**src/rtl/dct_pingpong_ctrl.sv**
```systemverilog
// Ping-pong transpose-buffer controller for the 2D-DCT: fills one 8x8 bank while
// the other drains, generating all bank addresses, strobes and selects.
module dct_pingpong_ctrl #(
    parameter int unsigned TRANSPOSE = 1,
    parameter int unsigned BLK_CNT_W = 16
) (
    input  logic                 clk,
    input  logic                 rst,
    input  logic                 enable,
    input  logic                 in_valid,
    output logic                 in_ready,
    output logic                 wr_en,
    output logic                 wr_bank,
    output logic [2:0]           wr_row,
    output logic [2:0]           wr_col,
    output logic                 rd_en,
    output logic                 rd_bank,
    output logic [2:0]           rd_row,
    output logic [2:0]           rd_col,
    output logic                 out_valid,
    input  logic                 out_ready,
    output logic                 out_last,
    output logic                 blk_done,
    output logic [BLK_CNT_W-1:0] blk_count,
    output logic [1:0]           full
);

    logic                 wr_bank_q, wr_bank_d;
    logic [2:0]           wr_row_q, wr_row_d, wr_col_q, wr_col_d;
    logic                 rd_bank_q, rd_bank_d;
    logic [2:0]           rd_row_q, rd_row_d, rd_col_q, rd_col_d;
    logic [1:0]           full_q, full_d;
    logic                 out_valid_q, out_valid_d;
    logic                 out_last_q, out_last_d;
    logic                 blk_done_q, blk_done_d;
    logic [BLK_CNT_W-1:0] blk_count_q, blk_count_d;
    logic                 wr_last, rd_last;

    assign in_ready  = enable & ~full_q[wr_bank_q];
    assign wr_en     = in_valid & in_ready;
    // A pending sample may only be replaced once it is accepted downstream.
    assign rd_en     = enable & full_q[rd_bank_q] & (~out_valid_q | out_ready);

    assign wr_last   = (wr_row_q == 3'd7) && (wr_col_q == 3'd7);
    assign rd_last   = (rd_row_q == 3'd7) && (rd_col_q == 3'd7);

    assign wr_bank   = wr_bank_q;
    assign wr_row    = wr_row_q;
    assign wr_col    = wr_col_q;
    assign rd_bank   = rd_bank_q;
    assign rd_row    = rd_row_q;
    assign rd_col    = rd_col_q;
    assign full      = full_q;
    assign out_valid = out_valid_q;
    assign out_last  = out_last_q;
    assign blk_done  = blk_done_q;
    assign blk_count = blk_count_q;

    always_comb begin
        wr_bank_d = wr_bank_q;
        wr_row_d  = wr_row_q;
        wr_col_d  = wr_col_q;
        full_d    = full_q;
        if (wr_en) begin
            if (TRANSPOSE != 0) begin
                wr_row_d = wr_row_q + 3'd1;
                if (wr_row_q == 3'd7) wr_col_d = wr_col_q + 3'd1;
            end else begin
                wr_col_d = wr_col_q + 3'd1;
                if (wr_col_q == 3'd7) wr_row_d = wr_row_q + 3'd1;
            end
            if (wr_last) begin
                full_d[wr_bank_q] = 1'b1;
                wr_bank_d         = ~wr_bank_q;
            end
        end

        rd_bank_d  = rd_bank_q;
        rd_row_d   = rd_row_q;
        rd_col_d   = rd_col_q;
        out_last_d = out_last_q;
        if (rd_en) begin
            rd_col_d   = rd_col_q + 3'd1;
            if (rd_col_q == 3'd7) rd_row_d = rd_row_q + 3'd1;
            out_last_d = rd_last;
            // Never the bank set above: a write needs that bank not full.
            if (rd_last) begin
                full_d[rd_bank_q] = 1'b0;
                rd_bank_d         = ~rd_bank_q;
            end
        end

        if (rd_en)          out_valid_d = 1'b1;
        else if (out_ready) out_valid_d = 1'b0;
        else                out_valid_d = out_valid_q;

        blk_done_d  = out_valid_q & out_ready & out_last_q;
        blk_count_d = blk_done_d ? blk_count_q + BLK_CNT_W'(1) : blk_count_q;
    end

    always_ff @(posedge clk) begin
        if (!rst) begin
            wr_bank_q   <= 1'b0;
            wr_row_q    <= '0;
            wr_col_q    <= '0;
            rd_bank_q   <= 1'b0;
            rd_row_q    <= '0;
            rd_col_q    <= '0;
            full_q      <= '0;
            out_valid_q <= 1'b0;
            out_last_q  <= 1'b0;
            blk_done_q  <= 1'b0;
            blk_count_q <= '0;
        end else begin
            wr_bank_q   <= wr_bank_d;
            wr_row_q    <= wr_row_d;
            wr_col_q    <= wr_col_d;
            rd_bank_q   <= rd_bank_d;
            rd_row_q    <= rd_row_d;
            rd_col_q    <= rd_col_d;
            full_q      <= full_d;
            out_valid_q <= out_valid_d;
            out_last_q  <= out_last_d;
            blk_done_q  <= blk_done_d;
            blk_count_q <= blk_count_d;
        end
    end

endmodule

```
**config.mk**
```make
export PLATFORM = asap7
export DESIGN_NAME = dct_pingpong_ctrl
export DESIGN_NICKNAME = d
export VERILOG_FILES = /design/src/rtl/dct_pingpong_ctrl.sv
export SDC_FILE = /design/constraint.sdc
export NUM_CORES = 1
export LEC_CHECK = 0
export BUFFER_PORTS_ARGS = -buffer_cell BUFx2_ASAP7_75t_R
export CAP_MARGIN = 20
export CORE_MARGIN = 1
export CORE_UTILIZATION = 54
export CORNER = WC
export DETAILED_ROUTE_END_ITERATION = 8
export GPL_ROUTABILITY_DRIVEN = 1
export PLACE_DENSITY_LB_ADDON = 0.08
export REMOVE_ABC_BUFFERS = 1
export SLEW_MARGIN = 20
export SYNTH_ARGS = -nofsm -noshare
export SYNTH_HDL_FRONTEND = slang
export SYNTH_SLANG_ARGS = --single-unit
```
**constraint.sdc**
```tcl
# times in ps, capacitances in fF
create_clock -name clk -period 520 [get_ports clk]
set_input_delay 52 -clock clk [delete_from_list [all_inputs] [get_ports clk]]
set_output_delay 52 -clock clk [all_outputs]
set_load 10 [all_outputs]
```
# Word-level counts from Yosys, hierarchy flattened
# Cells that the tools add are included.
[word_totals]
reg_bits = 35
input_bits = 5
out_inout_bits = 38
wordCells = 61
[op_classes]
add_sub_neg = 5
n_lt_le_gt_ge = 4
eq_ne = 4
n_mux = 14
bitwise = 14
reduce_logical = 9
[op_table]
columns = ["operator", "n"]
rows = [
  ["adder 16 x 1 -> 16 bit, second input constant", 1],
  ["adder 3 x 1 -> 3 bit, second input constant", 4],
  ["== test 3 bit, second input constant", 4],
  ["2-to-1 mux 1 bit", 8],
  ["2-to-1 mux 2 bit", 4],
  ["AND reduction 2 bit", 4],
  ["AND 1 bit", 6],
  ["logical AND 1 bit", 4],
  ["less-than comparator 1 x 2 -> 1 bit, second input constant", 2],
  ["NOT 1 bit", 4],
  ["AND 2 bit", 1],
  ["demux 1 bit (select 1 bit)", 2],
  ["greater-or-equal comparator 1 bit, second input constant", 2],
  ["NOT 2 bit", 1],
  ["OR 2 bit", 1],
  ["nonzero test 2 bit", 1],
  ["OR 1 bit", 1],
]

# Longest topological paths before layout
# Gate-level depths: netlist of run 1.
[depth]
ltp_word = 10
depth_mapped = 6
ltp_nobuf = 5

# Least setup slack after synthesis of run 1
# Ideal clock, no wire load.
[synth_timing]
kind = "register -> register"
start = "register full_q[1] (netlist: full[1])"
end = "register rd_row_q[2] (netlist: rd_row[2])"
setup_time_ps = 27.6
t_arrival_ps = 407.1
required_time_ps = 492.4
setup_slack_ps = 85.3
path_stages_with_launch = 7
path_buffers = 1
period_less_slack_ps = 434.7
path_cell_list = "DFFHQNx1 -> INVx1 -> OA211x2 -> AND3x1 -> AO21x1 -> OA211x2 -> BUFx2"
[synth_between]
elab_chain_len = 5
[synth_rtl]
columns = ["element", "line_no", "source"]
rows = [
  ["start, declared", "32", "logic [1:0] full_q, full_d;"],
  ["start signal, assigned", "121", "full_q <= full_d;"],
  ["2-to-1 mux 1 bit (not written as such) (2 in series)", "42", "assign rd_en = enable & full_q[rd_bank_q] & (~out_valid_q | out_ready);"],
  ["AND 1 bit (2 in series)", "42", ""],
  ["AND reduction 2 bit (no source line)", "-", ""],
  ["end signal, assigned", "119", "rd_row_q <= rd_row_d;"],
  ["end, declared", "31", "logic [2:0] rd_row_q, rd_row_d, rd_col_q, rd_col_d;"],
]
# No other way between the ends. The select of a mux whose other input is x is not followed.
# A chain may end at the register's enable or synchronous reset.

# Worst setup path after layout of run 1
[layout_timing]
start = "register blk_count_q[0] (netlist: blk_count[0])"
end = "register blk_count_q[11] (netlist: blk_count[11])"
[layout_between]
elab_chain_len = 1
[layout_rtl]
columns = ["element", "line_no", "source"]
rows = [
  ["start, declared", "36", "logic [BLK_CNT_W-1:0] blk_count_q, blk_count_d;"],
  ["start signal, assigned", "125", "blk_count_q <= blk_count_d;"],
  ["adder 16 x 1 -> 16 bit", "98", "blk_count_d = blk_done_d ? blk_count_q + BLK_CNT_W'(1) : blk_count_q;"],
]
# No other way between the ends.

==> run_results.csv, run 1 <==
group,metric,value,unit
run_status,status,"finished, final reports clean",
global_route,grt_util_all_layers,0.0705,
worst_setup_path,worst_setup_path_end_kind,"flop",
floorplanning,die_area,75.0,µm²
layout,fin_util,0.667,
global_route,grt_max_degree,33,
cts,clk_pin_slew,49,ps
synthesis,synth.top_cell.area_share,0.426,
route,detail_route.wl_per_cell,1.43,µm
cts,cts_tree,"built",
worst_setup_path,worst_ep_arrival_time,513,ps
power,p_leak,417,nW
layout,synthToLayoutAreaGrowth,19.0,%
worst_setup_path,cpMostUsedCell,"OR4x1",
layout,nets,237,
layout,regArea,10.2,µm²
worst_setup_path,rr_worst_depth,5,
cts,clock_latency,77,ps
layout,n_fill_cell,251,
sta,setup_viol_count_final,0,
route,drt_pre_antenna_iters,2,
global_route,first_global_vias,1626,
synthesis,syn_area_per_cell,0.126,µm²
layout,diodes,0,
floorplanning,die_h,8.66,µm
worst_setup_path,path_cells,"OR4x1 > OR4x1 > OR5x1 > XNOR2x2 > AND2x2",
synthesis,yosysWarningCount,1,
cts,cts_root_buffer,"BUFx2",
floorplanning,io_pins,43,
layout,final_cell_mix,"BUFx2, INVx1, DFFHQNx1",
cts,cts_setup_buffers,0,
cts,numCtsBuffers,5,
cts,ctsResizeCount,0,
synthesis,synth_largest_area_cell,"DFFHQNx1",
sta,hold_violations,0,
route,via_per_inst,5.73,
layout,final_common_cell,"BUFx2",
layout,drive_above_1_share,0.395,
placement,gp_congestion,0.508,
layout,multiInputGateArea,11.3,µm²
worst_hold_path,min_delay_path_depth,3,
sta,max_freq,2200,MHz
worst_setup_path,rr_startpoint,"blk_count[0]$_SDFFE_PN0P_",
power,peakVddDrop,0.733,mV
worst_hold_path,hold_end,"out_valid$_SDFFE_PN0P_",
cts,cts.htree.levels,2,
worst_setup_path,critPathTopFamily,"simple AND/OR/NAND/NOR gates",
sta,relSlewSlack,0.481,
worst_setup_path,rrSetupSlack,65,ps
worst_setup_path,critPathMaxStageDelay,110,ps
placement,hpwl,308,µm
job,cap_violations,0,
worst_setup_path,crit_path_max_fanout,12,
worst_setup_path,critPathBufInv,0,
route,wl,402,µm
sta,fin_setup_tns,0,ps
synthesis,synth_flop_cell,"DFFHQNx1",
synthesis,synth.area.top_cells,"DFFHQNx1, INVx1, XNOR2x2, AND2x2, AND3x1",
global_route,grt_pass1_wl,688,µm
cts,cts_buffer_depth,2,
synthesis,seq_area_frac_synth,0.426,
worst_setup_path,cp_slowest_cell,"DFFHQNx1",
power,power_density,3620,mW/mm²
cts,postCtsHoldBufs,0,
placement,portBuffers,42,
worst_hold_path,min-delay-start,"out_ready",
worst_setup_path,required,578,ps
floorplanning,initial_core_util,0.561,
route,vias,1609,
worst_setup_path,critical_path_class,"flop to flop",
floorplanning,die_x,8.66,µm
sta,fin_skew,7.06,ps
worst_setup_path,r2r-end,"blk_count[11]$_SDFFE_PN0P_",
floorplanning,coreArea,42.7,µm²
floorplanning,rows,24,
synthesis,yosys.cell_types.count,26,
worst_setup_path,startpoint_type,"flop",
cts,cts_sinks,35,
worst_hold_path,hold_path_class,"primary input to flop",
sta,rsz0062_at_grt,"false",
sta,period_minus_slack,455,ps
global_route,grt_overflow,0,
synthesis,synth-async-reset-ratio,0,
sta,fin_crit_sh,0.876,
synthesis,syn_area,23.9,µm²
synthesis,netlist_instances,190,
route,drcViolationCount,0,
route,postRouteAntennaNets,0,
sta,worstMarginPinSlew,166,ps
route,drt-initial-drc-count,11,
synthesis,ys_ff_latch,35,
sta,slew_violations,0,
==> registers in the layout, summed over array words and instances, names as in the netlist <==
register	count
blk_count	16
blk_done	1
full	2
out_last	1
out_valid	1
rd_bank	1
rd_col	3
rd_row	3
wr_bank	1
wr_col	3
wr_row	3
==> area by class of cell <==
class                      count  share of cell area
clock buffer                   8              0.0235
inverter                      41              0.0635
multi-input combinational    107               0.398
sequential                    35               0.358
tap                           48              0.0491
timing repair buffer          42               0.107
==> cells in the mapped netlist (2+ instances only) <==
master,number
OA211x2,3
AND3x2,2
AOI21x1,2
INVx1,40
NOR2x1,6
BUFx2,6
AND2x2,16
DFFHQNx1,35
OAI21x1,6
AND3x1,14
OR5x1,4
AO21x1,5
OR4x1,6
XNOR2x1,4
XNOR2x2,9
OR3x1,9
OR2x2,4
OA21x2,6
NAND2x1,6
==> stage by stage <==
stage / hold slack [ps] / instance area, µm² / cells / setup slack [ps] / power (W)
2_1_floorplan: 54.9 / 23.4 / 183 / 87.2 / 0.0000689
3_3_place_gp: 102 / 27.8 / 273 / 78.2 / 0.0000710
3_5_place_dp: 103 / 27.8 / 273 / 72.0 / 0.0000710
4_1_cts: 18.3 / 28.5 / 281 / 63.8 / 0.000104
5_1_grt: 18.0 / 28.5 / 281 / 55.8 / 0.000106
6_report: 23.3 / 28.5 / 281 / 64.6 / 0.000103
==> logic make-up (layout without fill, tap and decap cells) <==
kind of cell,count (synthesis),count (layout),synth area share
AO/OA/AOI/OAI,23,23,0.106
buffers and inverters,48,91,0.0999
flip-flops,35,35,0.426
XOR/XNOR,13,13,0.0895
AND/OR/NAND/NOR,71,71,0.278
==> worst max-delay path by stage <==
stage                              startpoint                          to  slack, ps  cells past startpoint
floorplan                wr_bank$_SDFFE_PN0P_      wr_row[0]$_SDFFE_PN0P_         87                      5
global placement    blk_count[0]$_SDFFE_PN0P_  blk_count[11]$_SDFFE_PN0P_         78                      5
detailed placement  blk_count[0]$_SDFFE_PN0P_  blk_count[11]$_SDFFE_PN0P_         72                      5
CTS                 blk_count[0]$_SDFFE_PN0P_  blk_count[11]$_SDFFE_PN0P_         64                      5
global route        blk_count[0]$_SDFFE_PN0P_  blk_count[11]$_SDFFE_PN0P_         56                      5
finish              blk_count[0]$_SDFFE_PN0P_  blk_count[11]$_SDFFE_PN0P_         65                      5
==> layer usage <==
metal  vias to the layer above  GRT usage  wire (µm)
M1                         682          -          -
M2                         831      0.146        165
M3                          65      0.135        187
M4                          31     0.0283         23
M5                           0     0.0353         25
M6                           0          0          0
M7                           -          0          0
==> report_power, final <==
part           switching, W  internal (W)
clock             0.0000203     0.0000146
sequential      0.000000197     0.0000625
combinational    0.00000352    0.00000157
==> tightest hold or removal path, stage by stage <==
cell    delay, ps
BUFx2          23
NOR2x1         16
OA21x2         36
Note: power is estimated with default switching activity, not from simulation.
==> run 2: changes to the inputs <==
--- a/config.mk
+++ b/config.mk
@@ -7,8 +7,9 @@
 export LEC_CHECK = 0
 export BUFFER_PORTS_ARGS = -buffer_cell BUFx2_ASAP7_75t_R
 export CAP_MARGIN = 20
+export CORE_ASPECT_RATIO = 0.75
 export CORE_MARGIN = 1
-export CORE_UTILIZATION = 54
+export CORE_UTILIZATION = 58
 export CORNER = WC
 export DETAILED_ROUTE_END_ITERATION = 8
 export GPL_ROUTABILITY_DRIVEN = 1
==> constraint.sdc (replaced) <==
# times in ps, capacitances in fF
create_clock -name clk -period 590 [get_ports clk]
set_input_delay 59 -clock clk [delete_from_list [all_inputs] [get_ports clk]]
set_output_delay 59 -clock clk [all_outputs]
set_load 10 [all_outputs]
==> run 2 against run 1 <==
  * Via count grew 1.2%
  * Die area is 5.0% lower
  * Fmax increased by 1.2%
  * Flip-flop and latch count unchanged
  * Global-route usage is essentially flat
  * Hold slack better by 6.7 ps
  * First-iteration DRC count down 45%
  * Sequential share of layout area rose by 0.28 points
  * Sequential power down 12%
  * Power fell by 11%
  * Critical path depth is the same
  * Critical path type unchanged
  * Critical endpoint unchanged
==> run_results.csv, run 2 (synthesized netlist as in run 1, its figures left out) <==
group,metric,value,unit
run_status,status,"finished, final reports clean",
route,drcViolationCount,0,
sta,setup_slack,140,ps
layout,final_cell_mix,"BUFx2, INVx1, DFFHQNx1",
worst_setup_path,required,651,ps
worst_setup_path,cpMostUsedCell,"OR4x1",
sta,rsz0062_at_grt,"false",
layout,diodes,0,
route,via_per_inst,5.99,
global_route,first_global_vias,1580,
layout,final_common_cell,"BUFx2",
floorplanning,die_x,9.42,µm
sta,fin_skew,8.78,ps
sta,hold_violations,0,
cts,cts_sinks,35,
worst_setup_path,worstSetupStartpoint,"blk_count[0]$_SDFFE_PN0P_",
global_route,grt_max_degree,33,
job,cap_violations,0,
layout,regArea,10.2,µm²
worst_setup_path,worst_setup_path_end_kind,"flop",
global_route,grt_pass1_wl,658,µm
power,power_density,3260,mW/mm²
cts,clock_latency,77,ps
route,wl,387,µm
layout,drive_above_1_share,0.392,
layout,multiInputGateArea,11.3,µm²
floorplanning,rows,20,
route,vias,1628,
worst_setup_path,crit_end,"blk_count[11]$_SDFFE_PN0P_",
worst_setup_path,critical_path_class,"flop to flop",
cts,clk_pin_slew,51,ps
layout,nets,237,
layout,largest_reg_flops,16,
placement,dpl.cell_count,265,
worst_setup_path,rr_worst_depth,5,
floorplanning,die_area,71.2,µm²
sta,period_minus_slack,450,ps
layout,synthToLayoutAreaGrowth,18.1,%
sta,fin_setup_tns,0,ps
cts,postCtsHoldBufs,0,
route,detail_route.wl_per_cell,1.42,µm
floorplanning,die_h,7.56,µm
worst_hold_path,hold_path_class,"primary input to flop",
cts,cts_root_buffer,"BUFx2",
sta,setup_viol_count_final,0,
global_route,grt_overflow,0,
sta,max_freq,2220,MHz
sta,fin_crit_sh,0.763,
floorplanning,initial_core_util,0.604,
sta,slew_violations,0,
route,postRouteAntennaNets,0,
worst_setup_path,r2r-end,"blk_count[11]$_SDFFE_PN0P_",
layout,finalInstanceArea,28.3,µm²
power,peakVddDrop,1.24,mV
layout,final_cell_count_no_fill,272,
route,drt_pre_antenna_iters,2,
route,drt-initial-drc-count,6,
sta,worstMarginPinSlew,158,ps
worst_setup_path,critPathMaxStageDelay,108,ps
placement,gp_congestion,0.505,
global_route,grt_util_all_layers,0.0702,
floorplanning,io_pins,43,
worst_setup_path,worst_ep_arrival_time,511,ps
worst_setup_path,cp_slowest_cell,"DFFHQNx1",
worst_setup_path,rrSetupSlack,140,ps
sta,relSlewSlack,0.507,
worst_setup_path,path_cells,"OR4x1 > OR4x1 > OR5x1 > XNOR2x2 > AND2x2",
layout,n_fill_cell,226,
cts,ctsResizeCount,0,
power,p_total,0.0000920,W
cts,cts.htree.levels,2,
worst_setup_path,startpoint_type,"flop",
worst_setup_path,rr_startpoint,"blk_count[0]$_SDFFE_PN0P_",
power,p_leak,418,nW
placement,place_area,27.6,µm²
cts,numCtsBuffers,5,
placement,portBuffers,42,
cts,cts_buffer_depth,2,
worst_setup_path,crit_path_max_fanout,12,
placement,pre_cts_slack,141,ps
cts,cts_setup_buffers,0,
cts,cts_tree,"built",
floorplanning,coreArea,39.7,µm²
placement,hpwl,299,µm
## run 2: worst min path at each step
| stage | startpoint | end | slack, ps | cells past startpoint |
|---|---|---|---|---|
| floorplan | rst | blk_count[0]$_SDFFE_PN0P_ | 62 | 1 |
| global placement | wr_col[1]$_SDFFE_PN0P_ | wr_col[1]$_SDFFE_PN0P_ | 103 | 2 |
| detailed placement | full[0]$_SDFF_PN0_ | full[0]$_SDFF_PN0_ | 102 | 1 |
| CTS | out_ready | out_valid$_SDFFE_PN0P_ | 28 | 3 |
| global route | out_ready | out_valid$_SDFFE_PN0P_ | 26 | 3 |
| finish | out_ready | out_valid$_SDFFE_PN0P_ | 30 | 3 |
## run 2: cell type report
type                    count  share of cell area
multi-input cells         107               0.401
flip-flops and latches     35               0.361
repair buffers             42               0.108
inverters                  41              0.0640
well taps                  40              0.0413
clock buffers               7              0.0242
## run 2: through the flow
| stage | utilization | hold WS, ps |
|---|---|---|
| floorplan | - | 61.9 |
| global placement | 0.696 | 103 |
| detailed placement | 0.696 | 102 |
| CTS | 0.713 | 28.3 |
| global route | 0.713 | 26.5 |
| finish | 0.713 | 30.0 |
## run 2: where the power goes
group          leakage (nW)  internal [W]  switching [W]   total [W]
combinational           320    0.00000138     0.00000306  0.00000476
clock                  10.8     0.0000147      0.0000172   0.0000319
sequential             87.8     0.0000551    0.000000160   0.0000554
total                   418     0.0000712      0.0000204   0.0000920
## run 2: layer usage
layer	GRT usage	wire length [µm]
M7	0	0
M6	0	0
M5	0.0297	18
M4	0.0340	34
M3	0.131	178
M2	0.152	156
## run 2: critical path: cells and delay by family (launching register included)
family	cells	cell delay [ps]
XOR/XNOR	1	46
AND/OR/NAND/NOR	4	280
flip-flops	1	108
==> run 3: changes to the inputs <==
--- a/config.mk
+++ b/config.mk
@@ -5,11 +5,12 @@
 export SDC_FILE = /design/constraint.sdc
 export NUM_CORES = 1
 export LEC_CHECK = 0
+export ABC_AREA = 1
 export BUFFER_PORTS_ARGS = -buffer_cell BUFx2_ASAP7_75t_R
 export CAP_MARGIN = 20
 export CORE_ASPECT_RATIO = 0.75
 export CORE_MARGIN = 1
-export CORE_UTILIZATION = 58
+export CORE_UTILIZATION = 50
 export CORNER = WC
 export DETAILED_ROUTE_END_ITERATION = 8
 export GPL_ROUTABILITY_DRIVEN = 1
==> constraint.sdc (replaced) <==
# times in ps, capacitances in fF
create_clock -name clk -period 390 [get_ports clk]
set_input_delay 39 -clock clk [delete_from_list [all_inputs] [get_ports clk]]
set_output_delay 39 -clock clk [all_outputs]
set_load 10 [all_outputs]
==> run 3 against run 2 <==
  * Core utilization decreased by 6.3 points
  * Via count increased by 20%
  * Area after synthesis increased by 19%
  * Final cell count increased by 25%
  * Routed wire length increased by 21%
  * Final area increased by 24%
  * Sequential share of layout area decreased by 7.0 points
  * Power increased by 73%
  * Die area increased by 29%
  * First-iteration DRC count increased to 5.5 times the previous value
  * Critical path depth increased by 2
==> run_results.csv, run 3 <==
group,metric,value,unit
power,peakVddDrop,2.12,mV
cts,cts_tree,"built",
cts,cts_root_buffer,"BUFx2",
route,wl,467,µm
sta,worstMarginPinSlew,227,ps
route,detail_route.wl_per_cell,1.37,µm
cts,clk_pin_slew,51,ps
power,p_leak,473,nW
global_route,first_global_vias,1912,
power,p_seq_frac,0.525,
synthesis,syn_area_per_cell,0.123,µm²
synthesis,synth_largest_area_cell,"DFFHQNx1",
sta,setup_viol_count_final,0,
global_route,grt_max_degree,19,
synthesis,seq_area_frac_synth,0.358,
floorplanning,coreArea,54.0,µm²
sta,max_freq,2610,MHz
worst_setup_path,worst_ep_arrival_time,441,ps
cts,cts_buffer_depth,2,
route,drcViolationCount,0,
power,p_int,0.000123,W
synthesis,synth_flop_cell,"DFFHQNx1",
worst_setup_path,critical_path_class,"flop to flop",
worst_hold_path,hold_path_class,"primary input to flop",
sta,rsz0062_at_grt,"true",
sta,fin_skew,7.51,ps
global_route,grt_pass1_wl,798,µm
run_status,status,"finished, final reports clean",
sta,fin_crit_sh,0.983,
synthesis,yosysWarningCount,1,
cts,cts_sinks,35,
floorplanning,die_x,10.7,µm
worst_setup_path,worst_setup_path_end_kind,"flop",
route,via_per_inst,5.76,
synthesis,syn_area,28.5,µm²
placement,portBuffers,42,
placement,hpwl,372,µm
layout,largest_reg_flops,16,
synthesis,synth.area.top_cells,"DFFHQNx1, NOR2x1, NAND2x1, AOI21x1, NAND3x1",
layout,fin_util,0.650,
cts,clock_latency,78,ps
layout,nets,298,
power,p_clk_frac,0.401,
synthesis,ys_ff_latch,35,
sta,relSlewSlack,0.291,
layout,drive_above_1_share,0.327,
route,drt_pre_antenna_iters,3,
worst_setup_path,startpoint_type,"flop",
floorplanning,initial_core_util,0.528,
global_route,grt_overflow,0,
floorplanning,die_h,8.54,µm
cts,postCtsHoldBufs,0,
route,drt-initial-drc-count,33,
synthesis,synth.top_cell.area_share,0.358,
layout,final_cell_count_no_fill,340,
placement,dpl.cell_count,322,
power,swShare,0.226,
power,comb_power_share,0.075,
power,power_density,4540,mW/mm²
sta,slew_violations,0,
job,cap_violations,0,
synthesis,netlist_instances,232,
floorplanning,die_area,91.6,µm²
layout,final_cell_mix,"BUFx2, INVx1, DFFHQNx1",
global_route,grt_util_all_layers,0.0689,
floorplanning,rows,23,
cts,numCtsBuffers,5,
sta,hold_violations,0,
synthesis,synth.most_common_cell,"INVx1",
worst_setup_path,crit_path_max_fanout,6,
placement,gp_congestion,0.505,
layout,diodes,0,
power,p_sw,0.0000361,W
route,vias,1958,
cts,cts.htree.levels,2,
layout,final_common_cell,"BUFx2",
worst_setup_path,required,448,ps
synthesis,yosys.cell_types.count,25,
layout,synthToLayoutAreaGrowth,23.0,%
sta,period_minus_slack,383,ps
route,postRouteAntennaNets,0,
synthesis,synth-async-reset-ratio,0,
floorplanning,io_pins,43,
synthesis,synth_commonest_cells,"INVx1, DFFHQNx1, NOR2x1",
-- run 3: cell count changes after synthesis, sizes merged, moves of 4 or more --
| cell | delta |
|---|---|
| XOR2 | +4 |
| OR5 | -4 |
| NAND3 | +11 |
| OAI21 | +9 |
| OR3 | -6 |
| AND3 | -10 |
| NAND2 | +20 |
| BUF | -4 |
| INV | +4 |
| NOR2 | +31 |
| XNOR2 | -13 |
| OR4 | -6 |
| AOI21 | +15 |
| AND2 | -6 |
-- run 3: kinds of logic after synthesis --
kind of cell / synth area share
AND/OR/NAND/NOR: 0.351
XOR/XNOR: 0.0225
AO/OA/AOI/OAI: 0.185
buffers and inverters: 0.0838
flip-flops: 0.358
-- run 3: metrics by stage --
step           worst slack (ps)  area, µm²  setup TNS (ps)  hold WS (ps)  total power, W
2_1_floorplan              -131       28.3           -1166          39.5       0.0000950
5_1_grt                   -11.8       35.1           -26.0          3.76        0.000164
4_1_cts                   -2.65       34.9           -4.34          7.51        0.000160
3_3_place_gp               37.6       33.1               0          78.4       0.0000983
6_report                   6.70       35.1               0          9.09        0.000159
3_5_place_dp               31.0       33.1               0          78.6       0.0000983
-- run 3: cell type report --
cell class	instances	area [µm²]
fillers	312	18.9
multi-input cells	149	15.9
flip-flops and latches	35	10.2
repair buffers	57	4.48
inverters	45	2.17
well taps	46	1.34
clock buffers	8	0.977
-- run 3: power by group through the flow --
stage               clock network [W]    logic, W  registers (W)
floorplan                           0  0.00000769      0.0000873
global placement                    0   0.0000109      0.0000873
detailed placement                  0   0.0000110      0.0000873
CTS                         0.0000647   0.0000120      0.0000836
global route                0.0000678   0.0000124      0.0000837
finish                      0.0000639   0.0000119      0.0000836
-- run 3: repair_timing --
action	in CTS	in global routing
setup buffers	7	3
pin swaps	1	1
gates resized for setup	7	0
setup endpoints to repair	2	3
-- run 3: path summary, 6_finish.rpt --
check	slack, ps	cells past startpoint	start	endpoint
worst max-delay path	7	7	full[0]$_SDFF_PN0_	wr_bank$_SDFFE_PN0P_
worst max register to register	7	7	full[0]$_SDFF_PN0_	wr_bank$_SDFFE_PN0P_
worst min-delay path	9	3	out_ready	out_valid$_SDFFE_PN0P_
worst min register to register	78	1	rd_col[2]$_SDFFE_PN0P_	rd_col[2]$_SDFFE_PN0P_
-- run 3: worst max-delay path, stage by stage, from the launching register on --
cell      delay, ps
DFFHQNx1        111
INVx5            18
AOI211x1         43
NAND2x2          46
BUFx2            58
NOR2x2           31
AND2x2           41
NOR2x2           15
-- run 3: per-layer routing --
| metal | up-vias | wire [µm] | GRT usage |
|---|---|---|---|
| M7 | - | 0 | 0 |
| M6 | 0 | 0 | 0 |
| M5 | 0 | 23 | 0.0279 |
| M4 | 30 | 45 | 0.0369 |
| M3 | 79 | 202 | 0.127 |
| M2 | 1006 | 195 | 0.148 |
| M1 | 843 | - | - |
